`src/rtl/clk_mon_pkg.sv`:
```
// clk_mon_pkg: shared FSM state type and width helpers for the clock frequency monitor
package clk_mon_pkg;

    typedef enum logic [1:0] {IDLE, SETTLE, MEASURE} state_e;

    function automatic int gate_w(input int n);
        return n > 1 ? $clog2(n) : 1;
    endfunction

    function automatic int diff_w(input int cnt_w);
        return cnt_w + 1;
    endfunction

endpackage

```
`src/rtl/clk_freq_monitor_if.sv`:
```
// clk_freq_monitor_if: measured clock, enable and results bundle; CLK_MON_MINMAX_EN adds count_min/count_max
interface clk_freq_monitor_if #(
    parameter int CNT_W = 16
);
    logic             meas_clk;
    logic             enable;
    logic [CNT_W-1:0] count;
    logic             count_valid;
    logic             in_range;
    logic             stuck;
    logic             locked;
    logic             lost;
`ifdef CLK_MON_MINMAX_EN
    logic [CNT_W-1:0] count_min;
    logic [CNT_W-1:0] count_max;

    modport master (
        output meas_clk, enable,
        input  count, count_valid, in_range, stuck, locked, lost, count_min, count_max
    );
    modport slave (
        input  meas_clk, enable,
        output count, count_valid, in_range, stuck, locked, lost, count_min, count_max
    );
`else
    modport master (
        output meas_clk, enable,
        input  count, count_valid, in_range, stuck, locked, lost
    );
    modport slave (
        input  meas_clk, enable,
        output count, count_valid, in_range, stuck, locked, lost
    );
`endif
endinterface

```
`src/rtl/clk_mon_edge_sync.sv`:
```
// clk_mon_edge_sync: 2-FF synchroniser plus rising-edge pulse for an asynchronous input
module clk_mon_edge_sync (
    input  logic clk,
    input  logic rst,
    input  logic async_i,
    output logic rise_o
);
    logic [2:0] sync_q;

    always_ff @(posedge clk) begin
        sync_q <= rst ? 3'b000 : {sync_q[1:0], async_i};
    end

    assign rise_o = sync_q[1] & ~sync_q[2];
endmodule

```
`src/rtl/clk_freq_monitor.sv`:
```
// clk_freq_monitor: gated edge count of meas_clk vs refclk with range check and lock; CLK_MON_MINMAX_EN adds min/max tracking
module clk_freq_monitor
    import clk_mon_pkg::*;
#(
    parameter int GATE_CYCLES  = 24000,
    parameter int CNT_W        = 16,
    parameter int EXP_COUNT    = 4020,
    parameter int TOL          = 8,
    parameter int LOCK_WINDOWS = 4
) (
    input logic               refclk,
    input logic               reset,
    clk_freq_monitor_if.slave mon
);
    localparam int GW = gate_w(GATE_CYCLES);
    localparam int DW = diff_w(CNT_W);
    localparam int LW = gate_w(LOCK_WINDOWS + 1);
    localparam logic [CNT_W-1:0] CNT_MAX = '1;

    state_e                 state_q;
    logic [GW-1:0]          gate_q;
    logic [CNT_W-1:0]       edges_q, edges_d, count_q;
    logic [LW-1:0]          good_q, good_d;
    logic                   valid_q, in_range_q, stuck_q, locked_q, lost_q;
    logic                   edge_p, win_end, eval, in_range_d;
    logic signed [DW-1:0]   diff, adiff;

    clk_mon_edge_sync u_sync (
        .clk     (refclk),
        .rst     (reset),
        .async_i (mon.meas_clk),
        .rise_o  (edge_p)
    );

    // An edge arriving on the closing cycle is folded into that window's result.
    always_comb begin
        win_end    = gate_q == GW'(GATE_CYCLES - 1);
        eval       = mon.enable && state_q == MEASURE && win_end;
        edges_d    = (edge_p && edges_q != CNT_MAX) ? edges_q + CNT_W'(1) : edges_q;
        diff       = $signed({1'b0, edges_d}) - $signed(DW'(EXP_COUNT));
        adiff      = diff[DW-1] ? -diff : diff;
        in_range_d = adiff <= $signed(DW'(TOL));
        good_d     = good_q == LW'(LOCK_WINDOWS) ? good_q : good_q + LW'(1);
    end

    always_ff @(posedge refclk) begin
        if (reset) begin
            state_q    <= IDLE;
            gate_q     <= '0;
            edges_q    <= '0;
            count_q    <= '0;
            good_q     <= '0;
            valid_q    <= 1'b0;
            in_range_q <= 1'b0;
            stuck_q    <= 1'b0;
            locked_q   <= 1'b0;
            lost_q     <= 1'b0;
        end else begin
            valid_q <= 1'b0;
            lost_q  <= 1'b0;
            if (!mon.enable) begin
                state_q  <= IDLE;
                gate_q   <= '0;
                edges_q  <= '0;
                good_q   <= '0;
                locked_q <= 1'b0;
            end else if (state_q == IDLE) begin
                state_q <= SETTLE;
            end else begin
                gate_q  <= win_end ? '0 : gate_q + GW'(1);
                edges_q <= win_end ? '0 : edges_d;
                if (win_end)
                    state_q <= MEASURE;
                if (eval) begin
                    valid_q    <= 1'b1;
                    count_q    <= edges_d;
                    in_range_q <= in_range_d;
                    stuck_q    <= edges_d == '0;
                    good_q     <= in_range_d ? good_d : '0;
                    locked_q   <= in_range_d && good_d == LW'(LOCK_WINDOWS);
                    lost_q     <= !in_range_d && locked_q;
                end
            end
        end
    end

    assign mon.count       = count_q;
    assign mon.count_valid = valid_q;
    assign mon.in_range    = in_range_q;
    assign mon.stuck       = stuck_q;
    assign mon.locked      = locked_q;
    assign mon.lost        = lost_q;

`ifdef CLK_MON_MINMAX_EN
    logic [CNT_W-1:0] min_q, max_q;
    logic             first_q;

    // Extremes restart from the first result after each enable rise.
    always_ff @(posedge refclk) begin
        if (reset) begin
            min_q   <= '0;
            max_q   <= '0;
            first_q <= 1'b1;
        end else if (state_q == IDLE) begin
            first_q <= 1'b1;
        end else if (eval) begin
            min_q   <= (first_q || edges_d < min_q) ? edges_d : min_q;
            max_q   <= (first_q || edges_d > max_q) ? edges_d : max_q;
            first_q <= 1'b0;
        end
    end

    assign mon.count_min = min_q;
    assign mon.count_max = max_q;
`endif
endmodule

```
`src/flat_wrapper.sv`:
```
// flat-port wrapper written by rule: the top's interface ports become plain ports
module clk_freq_monitor_flat import clk_mon_pkg::*;
#(
    parameter int GATE_CYCLES  = 24000,
    parameter int CNT_W        = 16,
    parameter int EXP_COUNT    = 4020,
    parameter int TOL          = 8,
    parameter int LOCK_WINDOWS = 4
)
  (refclk, reset, mon_meas_clk, mon_enable, mon_count, mon_count_valid, mon_in_range, mon_stuck, mon_locked, mon_lost);
  clk_freq_monitor_if #(.CNT_W(CNT_W)) mon_i ();
  input logic refclk;
  input logic reset;
  input wire logic [$bits(mon_i.meas_clk)-1:0] mon_meas_clk;
  input wire logic [$bits(mon_i.enable)-1:0] mon_enable;
  output wire logic [$bits(mon_i.count)-1:0] mon_count;
  output wire logic [$bits(mon_i.count_valid)-1:0] mon_count_valid;
  output wire logic [$bits(mon_i.in_range)-1:0] mon_in_range;
  output wire logic [$bits(mon_i.stuck)-1:0] mon_stuck;
  output wire logic [$bits(mon_i.locked)-1:0] mon_locked;
  output wire logic [$bits(mon_i.lost)-1:0] mon_lost;
  assign mon_i.meas_clk = mon_meas_clk;
  assign mon_i.enable = mon_enable;
  assign mon_count = mon_i.count;
  assign mon_count_valid = mon_i.count_valid;
  assign mon_in_range = mon_i.in_range;
  assign mon_stuck = mon_i.stuck;
  assign mon_locked = mon_i.locked;
  assign mon_lost = mon_i.lost;
  clk_freq_monitor #(.GATE_CYCLES(GATE_CYCLES), .CNT_W(CNT_W), .EXP_COUNT(EXP_COUNT), .TOL(TOL), .LOCK_WINDOWS(LOCK_WINDOWS)) u_core (.refclk(refclk), .reset(reset), .mon(mon_i));
endmodule
```
`config.mk`:
```
export PLATFORM = ihp-sg13g2
export DESIGN_NAME = clk_freq_monitor_flat
export DESIGN_NICKNAME = d
export VERILOG_FILES = /design/src/rtl/clk_mon_pkg.sv /design/src/rtl/clk_freq_monitor_if.sv /design/src/rtl/clk_mon_edge_sync.sv /design/src/rtl/clk_freq_monitor.sv /design/src/flat_wrapper.sv
export SDC_FILE = /design/constraint.sdc
export NUM_CORES = 1
export LEC_CHECK = 0
export BUFFER_PORTS_ARGS = -buffer_cell sg13g2_buf_2
export CORE_UTILIZATION = 51
export CTS_BUF_LIST = sg13g2_buf_16
export DETAILED_ROUTE_END_ITERATION = 7
export PLACE_DENSITY = 0.7
export SETUP_SLACK_MARGIN = 0.2
export SYNTH_ARGS = -nofsm -noshare
export SYNTH_HDL_FRONTEND = slang
export SYNTH_SLANG_ARGS = --single-unit
export TNS_END_PERCENT = 50
```
`constraint.sdc`:
```
create_clock -name refclk -period 4.65 [get_ports refclk]
set_clock_uncertainty 0.2 [all_clocks]
set_input_delay 0.2325 -clock refclk [delete_from_list [all_inputs] [get_ports refclk]]
set_output_delay 0.2325 -clock refclk [all_outputs]
set_load 0.01 [all_outputs]
```
# == After elaboration in Yosys (flattened, before gate mapping) ==
# Cells that the tools add are included.
# word_totals
reg_bits,60
input_bits,4
out_inout_bits,21
elab_cells,51
# op_classes
n_addsub,5
order_cmp,1
eq_ne,5
muxes,9
bitwise_logic,5
n_reduce_logical,14
# ops
op,n
2-to-1 mux 16 bit,2
less-or-equal comparator 17 x 5 -> 1 bit (second input constant),1
2-to-1 mux 17 bit,1
negation 17 bit,1
subtractor 16 x 12 -> 17 bit (second input constant),1
adder 16 x 1 -> 16 bit (second input constant),1
zero test 16 bit,1
inequality test 16 bit (second input constant),1
adder 15 x 1 -> 15 bit (second input constant),1
equality test 15 bit (second input constant),1
2-to-1 mux 15 bit,1
equality test 3 bit (second input constant),2
2-to-1 mux 3 bit,2
logical AND 1 bit,5
inverter 1 bit,4
OR reduction 4 bit,1
adder 3 x 1 -> 3 bit (second input constant),1
2-to-1 mux 1 bit,3
AND reduction 3 bit,1
OR reduction 3 bit,1
equality test 2 bit (second input constant),1
zero test 2 bit,1
AND reduction 2 bit,1
nonzero test 2 bit,1
other kinds (3),3

# == Logic depth before layout (Yosys ltp) ==
# Gate-level depths: netlist of run 1.
# depth
ltp_word,10
mapped_depth,13
ltp_nobuf,9

# == Cells and area by module ==
# A second synthesis of run 1 with hierarchy kept.
# unflattened
hier_cells,498
area_unflattened_um2,7073.7
# modules_own_cells
module,instances,cells_each,area_per_inst_um2,seq_area_each_um2
clk_freq_monitor,1,490,6875.9,2792.4
clk_mon_edge_sync,1,8,197.8,147.0

# == Least setup slack after synthesis of run 1 ==
# OpenSTA, ideal clock, no wires.
# synth_timing
kind,register -> register
from,reg u_core.edges_q[4]
to,reg u_core.good_q[0]
setup_time_ns,0.129
t_arrival_ns,1.680
required_ns,4.321
slack_ns,2.641
path_stages_with_launch,14
path_buffers,4
synth_period_minus_slack_ns,2.009
path_cell_list,dfrbpq_1 buf_2 and2_1 buf_2 and4_1 buf_2 a21oi_2 and2_1 buf_4 a221oi_1 a22oi_1 nor4_2 nand3_1 o21ai_1
# synth_between
elab_chain_cells,8
elab_cells_between_ends,9
classes_between,add/sub: 3; order compare: 1; eq/ne: 1; mux: 3; reduce/logical: 1
# synth_rtl
element,line_no,rtl
from (decl),clk_freq_monitor.sv:22,"logic [CNT_W-1:0] edges_q, edges_d, count_q;"
from (signal assigned),clk_freq_monitor.sv:71,edges_q <= win_end ? '0 : edges_d;
"parallel branches: the longest is 2 deep, another holds adder 16 x 1 -> 16 bit",n/a,
2-to-1 mux 16 bit *,clk_freq_monitor.sv:39,edges_d = (edge_p && edges_q != CNT_MAX) ? edges_q + CNT_W'(1) : edges_q;
subtractor 16 x 12 -> 17 bit *,clk_freq_monitor.sv:40,"diff = $signed({1'b0, edges_d}) - $signed(DW'(EXP_COUNT));"
negation 17 bit,clk_freq_monitor.sv:41,adiff = diff[DW-1] ? -diff : diff;
2-to-1 mux 17 bit *,clk_freq_monitor.sv:41,
less-or-equal comparator 17 x 5 -> 1 bit *,clk_freq_monitor.sv:42,in_range_d = adiff <= $signed(DW'(TOL));
2-to-1 mux 3 bit *,clk_freq_monitor.sv:79,good_q <= in_range_d ? good_d : '0;
to (signal assigned),clk_freq_monitor.sv:79,
to (decl),clk_freq_monitor.sv:23,"logic [LW-1:0] good_q, good_d;"
# Mark *: on every way between the ends.
# A chain may end at the register's enable or synchronous reset.

# == Worst setup path in the final report of run 1 ==
# layout_timing
from,reg u_core.edges_q[5]
to,reg u_core.good_q[0]
# Same word-level chain as after synthesis.

==> results.py, run 1 <==
metrics = {
    "timing": {
        "period_share_pct": 54.9,
        "fmax_ghz": 0.392,
        "worstMarginPinSlew_ns": 0.593,
        "drv_fanout": 1,
        "finalSetupViolations": 0,
        "hold_violations": 0,
        "rsz0062_at_grt": "false",
        "min_period_ns": 2.55,
        "tns_ns": 0,
        "maxSlewViolCount": 0,
        "slew_headroom_pct": 76.4,
    },
    "clock_tree": {
        "h-tree-depth": 4,
        "cts_num_sinks": 60,
        "cts_tree": "built",
        "cts_resized": 0,
        "post-cts-setup-buffer-count": 0,
        "clockBufferDepth": 2,
        "path_clk_slew_ns": 0.02,
        "root_buffer": "buf_16",
        "worstSkewPairLatency_ns": 0.21,
        "numCtsBuffers": 17,
        "cts-hold-fix-buffers": 1,
    },
    "floorplan": {
        "placementRows": 30,
        "dieArea_um2": 23500,
        "initial_core_util_pct": 53.5,
        "placeableCoreArea_um2": 13300,
        "dieHeight_um": 153,
        "die_x_um": 153,
        "ios": 25,
        "num_tap_cells": 0,
    },
    "logic_synthesis": {
        "synth_seq_cells": 60,
        "ys_seq_area_share_pct": 41.2,
        "avgSynthCellArea_um2": 14.3,
        "yosysTopAreaCellShare_pct": 41.2,
        "synthCells": 498,
        "synthDistinctLibCells": 37,
        "yosys-top-cells-area": "dfrbpq_1 (41%), nor2_1 (8.2%), a21oi_1 (5.1%)",
        "yosysTopAreaCell": "dfrbpq_1",
        "yosysWarnings": 1,
        "synth_ff_type": "dfrbpq_1",
        "netlist_area_um2": 7130,
    },
    "placement": {
        "postPlaceCellArea_um2": 7630,
        "place.gp.congestion": 0.504,
        "hpwl_mm": 10.4,
        "portBuffers": 24,
    },
    "routing": {
        "num_vias": 3687,
        "drtIter0Drc": 242,
        "drc_errors": 0,
        "wl_metal4_um": 703,
        "routed.top_layer": "Metal4",
        "finalWirelength_mm": 13.3,
        "postRouteAntennaNets": 0,
        "metal2_length_mm": 6.71,
        "post_drt_wl_per_cell_um": 22.4,
        "vias_per_cell": 6.22,
        "route.metal3.wl_mm": 5.87,
        "drt_first_pass_iters": 4,
    },
    "final_layout": {
        "layout_commonest_cell": "nor2_1",
        "drive_above_1_share_pct": 8.77,
        "mostFrequentLayoutCells": "nor2_1 (81), dfrbpq_1 (60), tiehi (60)",
        "nets": 595,
        "final_area_um2": 8440,
        "syn2layout_area_growth_pct": 18.3,
        "n_antenna_cell": 0,
    },
    "global_routing": {
        "antenna_found_initial": 0,
        "grt_use_total_pct": 8.06,
        "grt_pass1_wl_mm": 21.9,
        "grt_overflow": 0,
        "grt_max_degree": 17,
        "grt_pass1_vias": 3633,
    },
    "status": {
        "status": "complete, but fails checks",
        "violations": "fanout limit",
    },
    "worst_setup_path": {
        "worstSetupStartpoint": "u_core.edges_q[5]$_SDFFE_PP0N_",
        "slowest_stage": "nor4_2",
        "r2r_start": "u_core.edges_q[5]$_SDFFE_PP0N_",
        "arrival_ns": 2.42,
        "crit_buf_inv": 1,
        "setup.worst_path.end_class": "flop",
        "worst-setup-path-type": "reg2reg",
        "ff2ff_setup_slack_ns": 2.10,
        "crit_path_start_kind": "flop",
        "path_max_fanout": 8,
        "worstPathRequired_ns": 4.52,
        "path_cells": "and2_1 > nand4_1 > nand3b_1 > buf_1 > nand2_1 > a221oi_1 > a22oi_1 > nor4_2 > nand3_1 > o21ai_1",
        "cp_top_family": "simple AND/OR/NAND/NOR gates",
        "cp_slowest_stage_delay_ns": 0.26,
    },
    "pwr": {
        "p_leak_nw": 348,
        "cellPowerDensity_nw_per_um2": 171,
        "ir_drop_mv": 2.85,
    },
    "min_path": {
        "hp-start": "u_core.u_sync.sync_q[0]$_SDFF_PP0_",
        "hold_path_class": "reg2reg",
    },
    "run": {
        "drv_cap": 0,
    },
}
-- state kept, by name (all words and copies together), names as in the netlist --
register and cells:
u_core.state_q 2, u_core.edges_q 16, u_core.mon.lost 1, u_core.mon.locked 1
u_core.mon.count_valid 1, u_core.u_sync.sync_q 3, u_core.mon.count 16, u_core.mon.in_range 1
u_core.good_q 3, u_core.mon.stuck 1, u_core.gate_q 15
-- logic make-up after synthesis --
family,after synthesis,share of synthesized area (%)
AO/OA/AOI/OAI,107,15.1
XOR/XNOR,22,4.48
buffers and inverters,55,6.44
flip-flops,60,41.2
multiplexers,4,1.04
other,1,0.102
AND/OR/NAND/NOR,249,31.6
-- report_power, final --
group          switching, W  internal, W  total [W]
Clock              0.000188     0.000528   0.000717
Sequential      0.000000715     0.000702   0.000703
Combinational     0.0000186   0.00000583  0.0000245
Total              0.000208      0.00124    0.00144
-- layout make-up --
class                           count  area [µm²]
Clock inverter                      4        21.8
Sequential cell                    60        2940
Multi-Input combinational cell    382        3720
Fill cell                         715        4900
Clock buffer                       17         771
Inverter                           10        54.4
Timing Repair Buffer               60         488
Tie cell                           60         435
-- cell usage after synthesis, drive strengths merged (8+ instances only) --
| library cell | count |
|---|---|
| xnor2 | 15 |
| inv | 10 |
| nor2b | 14 |
| a22oi | 15 |
| nand2 | 32 |
| a21oi | 44 |
| nand4 | 22 |
| and2 | 16 |
| dfrbpq | 60 |
| or2 | 8 |
| buf | 45 |
| nor2 | 82 |
| nand3 | 18 |
| nor4 | 14 |
| nor3 | 13 |
| o21ai | 35 |
-- routing by layer --
layer	vias up	global-route usage, %
Metal3	123	12.7
Metal2	1648	20.3
Metal5	-	0
Metal1	1916	-
Metal4	0	0.175
-- path summary, 6_finish.rpt --
path | end | depth (start not counted)
setup / recovery | u_core.good_q[0]$_SDFFE_PP0P_ | 10
hold / removal | u_core.u_sync.sync_q[1]$_SDFF_PP0_ | 1
setup reg to reg | u_core.good_q[0]$_SDFFE_PP0P_ | 10
hold reg to reg | u_core.u_sync.sync_q[1]$_SDFF_PP0_ | 1
-- through the flow --
step / power (W) / instances / worst slack [ns] / util [%] / hold slack (ns)
detailed placement: 0.000731 / 571 / 2.17 / 57.2 / 0.0519
global placement: 0.000731 / 571 / 2.14 / 57.2 / 0.0501
global route: 0.00148 / 593 / 1.85 / 63.3 / 0.0733
finish: 0.00144 / 593 / 2.10 / 63.3 / 0.0566
floorplan: 0.000725 / 557 / 2.64 / - / 0.0464
CTS: 0.00146 / 593 / 2.14 / 63.3 / 0.0584
Note: power is estimated with default switching activity, not from simulation.
==> run 2: changes to the inputs <==
clock period = 2.5 ns   (was 4.65 ns; I/O delays follow)
==> run 2 against run 1 <==
Effect of this change: clock power up 90%; the run still ends with fanout limit unresolved; first-iteration DRC count up 14%; critical endpoint is now u_core.good_q[1]$_SDFFE_PP0P_; final cell count increased by 4.9%; sequential cell count unchanged.
==> results.py, run 2 (same netlist as run 1, synthesis figures left out) <==
metrics = {
    "final_layout": {
        "layout_commonest_cell": "nor2_1",
        "syn2layout_area_growth_pct": 22.3,
        "n_antenna_cell": 0,
        "final_util_pct": 65.4,
        "fin_cells": 622,
        "nets": 624,
        "drive_above_1_share_pct": 11.4,
        "mostFrequentLayoutCells": "nor2_1 (81), tiehi (60), dfrbpq_1 (56)",
    },
    "min_path": {
        "hold_path_class": "reg2reg",
    },
    "worst_setup_path": {
        "setup.worst_path.end_class": "flop",
        "crit_top_cell": "nand4_1",
        "cp_slowest_stage_delay_ns": 0.29,
        "crit_buf_inv": 2,
        "worstPathRequired_ns": 2.39,
        "path_cells": "nand4_1 > or3_1 > nand3b_1 > buf_2 > o21ai_1 > a221oi_1 > nor4_2 > buf_1 > nand4_1 > nand3_1",
        "slowest_stage": "nand3b_1",
        "cp_top_family": "simple AND/OR/NAND/NOR gates",
        "arrival_ns": 2.10,
        "path_max_fanout": 8,
        "worst-setup-path-type": "reg2reg",
        "crit_path_start_kind": "flop",
    },
    "pwr": {
        "p_leak_nw": 332,
        "ir_drop_mv": 7.73,
        "cellPowerDensity_nw_per_um2": 311,
    },
    "timing": {
        "maxSlewViolCount": 0,
        "fmax_ghz": 0.453,
        "min_period_ns": 2.21,
        "tns_ns": 0,
        "period_share_pct": 88.3,
        "hold_violations": 0,
        "finalSetupViolations": 0,
        "worstMarginPinSlew_ns": 0.426,
        "rsz0062_at_grt": "true",
        "slew_headroom_pct": 83.0,
        "drv_fanout": 1,
    },
    "routing": {
        "num_vias": 3879,
        "finalWirelength_mm": 14.2,
        "wl_metal4_um": 818,
        "routed.top_layer": "Metal5",
        "postRouteAntennaNets": 0,
        "drc_errors": 0,
        "post_drt_wl_per_cell_um": 22.8,
        "vias_per_cell": 6.24,
        "metal2_length_mm": 7.12,
        "drt_first_pass_iters": 5,
        "drtIter0Drc": 276,
        "route.metal3.wl_mm": 6.22,
    },
    "clock_tree": {
        "numCtsBuffers": 17,
        "h-tree-depth": 4,
        "cts_tree": "built",
        "root_buffer": "buf_16",
        "cts_num_sinks": 60,
        "clockBufferDepth": 2,
        "worstSkewPairLatency_ns": 0.21,
        "path_clk_slew_ns": 0.02,
    },
    "floorplan": {
        "initial_core_util_pct": 53.5,
        "placementRows": 30,
        "placeableCoreArea_um2": 13300,
        "dieHeight_um": 153,
        "ios": 25,
        "die_x_um": 153,
        "num_tap_cells": 0,
        "dieArea_um2": 23500,
    },
    "placement": {
        "place.gp.congestion": 0.524,
        "hpwl_mm": 10.6,
        "portBuffers": 24,
        "dpl.cell_count": 577,
    },
    "global_routing": {
        "grt_max_degree": 17,
        "grt_use_total_pct": 8.34,
        "grt_pass1_vias": 3695,
        "grt_pass1_wl_mm": 22.6,
        "grt_overflow": 0,
        "antenna_found_initial": 0,
    },
    "run": {
        "drv_cap": 0,
    },
    "status": {
        "violations": "fanout limit",
        "status": "complete, but fails checks",
    },
}
[run 2: cell count changes in the layout (fill, tap and decap cells not counted), moves of 2 or more]
cell	delta
nand2b_2	+2
dfrbpq_2	+4
buf_2	+9
dfrbpq_1	-4
buf_1	+17
nand2b_1	-2
dlygate4sd3_1	+3
[run 2: timing repair]
action / 4_1_cts / 5_1_grt
pin swaps: 1 / 11
hold endpoints to repair: 3 / 0
gates resized for setup: 1 / 13
hold buffers: 4 / 0
setup endpoints to repair: 3 / 11
setup buffers: 2 / 18
[run 2: worst paths after layout]
check	start	to	slack (ns)	depth (start not counted)
worst max-delay path	u_core.edges_q[2]$_SDFFE_PP0N_	u_core.good_q[1]$_SDFFE_PP0P_	0.29	10
worst min-delay path	u_core.u_sync.sync_q[0]$_SDFF_PP0_	u_core.u_sync.sync_q[1]$_SDFF_PP0_	0.08	1
worst max register to register	u_core.edges_q[2]$_SDFFE_PP0N_	u_core.good_q[1]$_SDFFE_PP0P_	0.29	10
worst min register to register	u_core.u_sync.sync_q[0]$_SDFF_PP0_	u_core.u_sync.sync_q[1]$_SDFF_PP0_	0.08	1
[run 2: worst register-to-register path, delay by kind of cell, from the launching register on]
| family | cells | stage delay, ns |
|---|---|---|
| AOI/OAI and AO/OA | 2 | 0.27 |
| DFF | 1 | 0.22 |
| buffers and inverters | 2 | 0.29 |
| and+or+nand+nor | 6 | 1.11 |
[run 2: layer usage]
metal   GRT usage, %  vias up
Metal4        0.0582        2
Metal2          21.3     1741
Metal5             0        -
Metal1             -     1964
Metal3          13.0      172
[run 2: cell type report]
type                            count  area, µm²
Timing Repair Buffer               89        742
Clock buffer                       17        771
Inverter                           10       54.4
Tie cell                           60        435
Fill cell                         694       4620
Sequential cell                    60       2950
Multi-Input combinational cell    382       3750
Clock inverter                      4       21.8
[run 2: power by group]
group | switching [W] | internal [W]
combinational | 0.0000351 | 0.0000132
clock | 0.000372 | 0.000983
sequential | 0.00000138 | 0.00131
[run 2: through the flow]
stage               total power [W]  hold WS, ns  instance area (µm²)  setup slack, ns
finish                      0.00271       0.0798                 8720            0.293
global route                0.00278       0.0767                 8720            0.153
global placement            0.00136       0.0740                 7670            0.286
floorplan                   0.00135       0.0151                 7560            0.491
CTS                         0.00273       0.0821                 8550            0.209
detailed placement          0.00136       0.0735                 7670            0.203
==> run 3: changes to the inputs <==
CELL_PAD_IN_SITES_DETAIL_PLACEMENT = 0   (was not set)
CELL_PAD_IN_SITES_GLOBAL_PLACEMENT = 2   (was not set)
CORE_ASPECT_RATIO = 0.5   (was not set)
CORE_UTILIZATION = 40   (was 51)
PLACE_DENSITY = 0.82   (was 0.7)
==> run 3 against run 2 <==
Effect of this change: critical path type unchanged; the run still ends with fanout limit unresolved; hold slack hardly changed; highest routed layer unchanged; clock-buffer cell count stayed put; register-to-register slack hardly changed.
==> results.py, run 3 (same netlist as run 1, synthesis figures left out) <==
metrics = {
    "run": {
        "drv_cap": 0,
    },
    "global_routing": {
        "grt_use_total_pct": 7.03,
        "grt_pass1_vias": 3757,
        "grt_overflow": 0,
        "antenna_found_initial": 0,
        "grt_max_degree": 17,
        "grt_pass1_wl_mm": 23.2,
    },
    "timing": {
        "hold_slack_ns": 0.0799,
        "worstMarginPinSlew_ns": 0.419,
        "fmax_ghz": 0.451,
        "drv_fanout": 1,
        "min_period_ns": 2.22,
        "maxSlewViolCount": 0,
        "tns_ns": 0,
        "hold_violations": 0,
        "rsz0062_at_grt": "false",
        "period_share_pct": 88.6,
        "finalSetupViolations": 0,
        "slew_headroom_pct": 83.3,
    },
    "final_layout": {
        "n_antenna_cell": 0,
        "layout_commonest_cell": "nor2_1",
        "nets": 622,
        "syn2layout_area_growth_pct": 22.0,
        "mostFrequentLayoutCells": "nor2_1 (81), dfrbpq_1 (60), tiehi (60)",
        "drive_above_1_share_pct": 11.0,
    },
    "clock_tree": {
        "worstSkewPairLatency_ns": 0.22,
        "path_clk_slew_ns": 0.02,
        "h-tree-depth": 4,
        "clockBufferDepth": 2,
        "cts_num_sinks": 60,
        "numCtsBuffers": 17,
        "cts_tree": "built",
        "root_buffer": "buf_16",
    },
    "routing": {
        "postRouteAntennaNets": 0,
        "metal2_length_mm": 7.16,
        "num_vias": 3711,
        "drt_first_pass_iters": 4,
        "post_drt_wl_per_cell_um": 24.1,
        "route.metal3.wl_mm": 7.54,
        "drc_errors": 0,
        "wl_metal4_um": 220,
        "drtIter0Drc": 181,
        "finalWirelength_mm": 14.9,
        "vias_per_cell": 5.99,
    },
    "worst_setup_path": {
        "path_max_fanout": 8,
        "crit_path_start_kind": "flop",
        "setup.worst_path.end_class": "flop",
        "cp_slowest_stage_delay_ns": 0.28,
        "cp_top_family": "simple AND/OR/NAND/NOR gates",
        "worst-setup-path-type": "reg2reg",
        "path_depth": 10,
        "path_cells": "and2_2 > and4_2 > a21oi_2 > xnor2_1 > a221oi_1 > nand2_1 > nor3_2 > nand3_1 > buf_4 > o21ai_1",
        "slowest_stage": "and4_2",
        "ff2ff_setup_slack_ns": 0.28,
        "worstPathRequired_ns": 2.38,
        "crit_buf_inv": 1,
        "arrival_ns": 2.09,
        "r2r_cells": 10,
    },
    "floorplan": {
        "die_x_um": 224,
        "dieArea_um2": 29000,
        "initial_core_util_pct": 41.8,
        "num_tap_cells": 0,
        "ios": 25,
        "placeableCoreArea_um2": 17100,
        "placementRows": 24,
        "dieHeight_um": 129,
    },
    "min_path": {
        "hold_path_class": "reg2reg",
        "holdPathStages": 1,
    },
    "pwr": {
        "ir_drop_mv": 11.1,
        "cellPowerDensity_nw_per_um2": 311,
        "p_leak_nw": 561,
    },
    "placement": {
        "portBuffers": 24,
        "place.gp.congestion": 0.475,
        "hpwl_mm": 11.6,
    },
    "status": {
        "violations": "fanout limit",
        "status": "complete, but fails checks",
    },
}
-- run 3: cell types whose count changed in the layout (fill, tap and decap cells not counted), moves of 2 or more --
cell           change
dlygate4sd3_1      -2
buf_4              +2
nand2b_1           +2
dfrbpq_2           -4
nor4_1             -2
dfrbpq_1           +4
nor4_2             +2
nand2b_2           -2
-- run 3: where the power goes --
part           switching [W]  total (W)  internal [W]
clock               0.000364    0.00135      0.000983
combinational      0.0000357  0.0000479     0.0000122
sequential        0.00000133    0.00131       0.00131
total               0.000401    0.00270       0.00230
-- run 3: final timing paths --
check                                      from                                  to
max reg2reg      u_core.edges_q[5]$_SDFFE_PP0N_    u_core.mon.in_range$_SDFFE_PP0P_
max              u_core.edges_q[5]$_SDFFE_PP0N_    u_core.mon.in_range$_SDFFE_PP0P_
min          u_core.u_sync.sync_q[0]$_SDFF_PP0_  u_core.u_sync.sync_q[1]$_SDFF_PP0_
min reg2reg  u_core.u_sync.sync_q[0]$_SDFF_PP0_  u_core.u_sync.sync_q[1]$_SDFF_PP0_
-- run 3: final cells by class --
| class | instances | area (µm²) |
|---|---|---|
| Clock inverter | 4 | 21.8 |
| Tie cell | 60 | 435 |
| Inverter | 10 | 54.4 |
| Fill cell | 1024 | 8370 |
| Multi-Input combinational cell | 382 | 3760 |
| Sequential cell | 60 | 2940 |
| Timing Repair Buffer | 87 | 722 |
| Clock buffer | 17 | 771 |
-- run 3: stage by stage --
stage	power, W	setup slack, ns	area, µm²	instances	utilization (%)
after floorplan	0.00135	0.491	7560	557	-
after global placement	0.00136	0.277	7710	581	45.2
after detailed placement	0.00136	0.183	7710	581	45.2
after CTS	0.00272	0.211	8550	606	50.1
after global routing	0.00278	0.200	8700	620	51.0
final	0.00270	0.285	8700	620	51.0
-- run 3: timing repair --
| item | CTS | global route |
|---|---|---|
| hold endpoints to repair | 4 | 0 |
| gates resized for setup | 1 | 5 |
| hold buffers | 2 | 0 |
| setup buffers | 2 | 14 |
| setup endpoints to repair | 3 | 6 |
| pin swaps | 1 | 8 |
-- run 3: worst register-to-register path, stage by stage (launching register included) --
cell and delay [ns]:
dfrbpq_1 0.25, and2_2 0.18, and4_2 0.28, a21oi_2 0.16, xnor2_1 0.18, a221oi_1 0.23
nand2_1 0.11, nor3_2 0.17, nand3_1 0.11, buf_4 0.11, o21ai_1 0.10
-- run 3: metal layers --
layer / GRT usage [%] / part of all wire (%) / vias to the layer above
Metal5: 0 / 0.087 / -
Metal4: 0 / 1.5 / 2
Metal3: 12.7 / 50 / 51
Metal2: 15.7 / 48 / 1692
Metal1: - / - / 1966
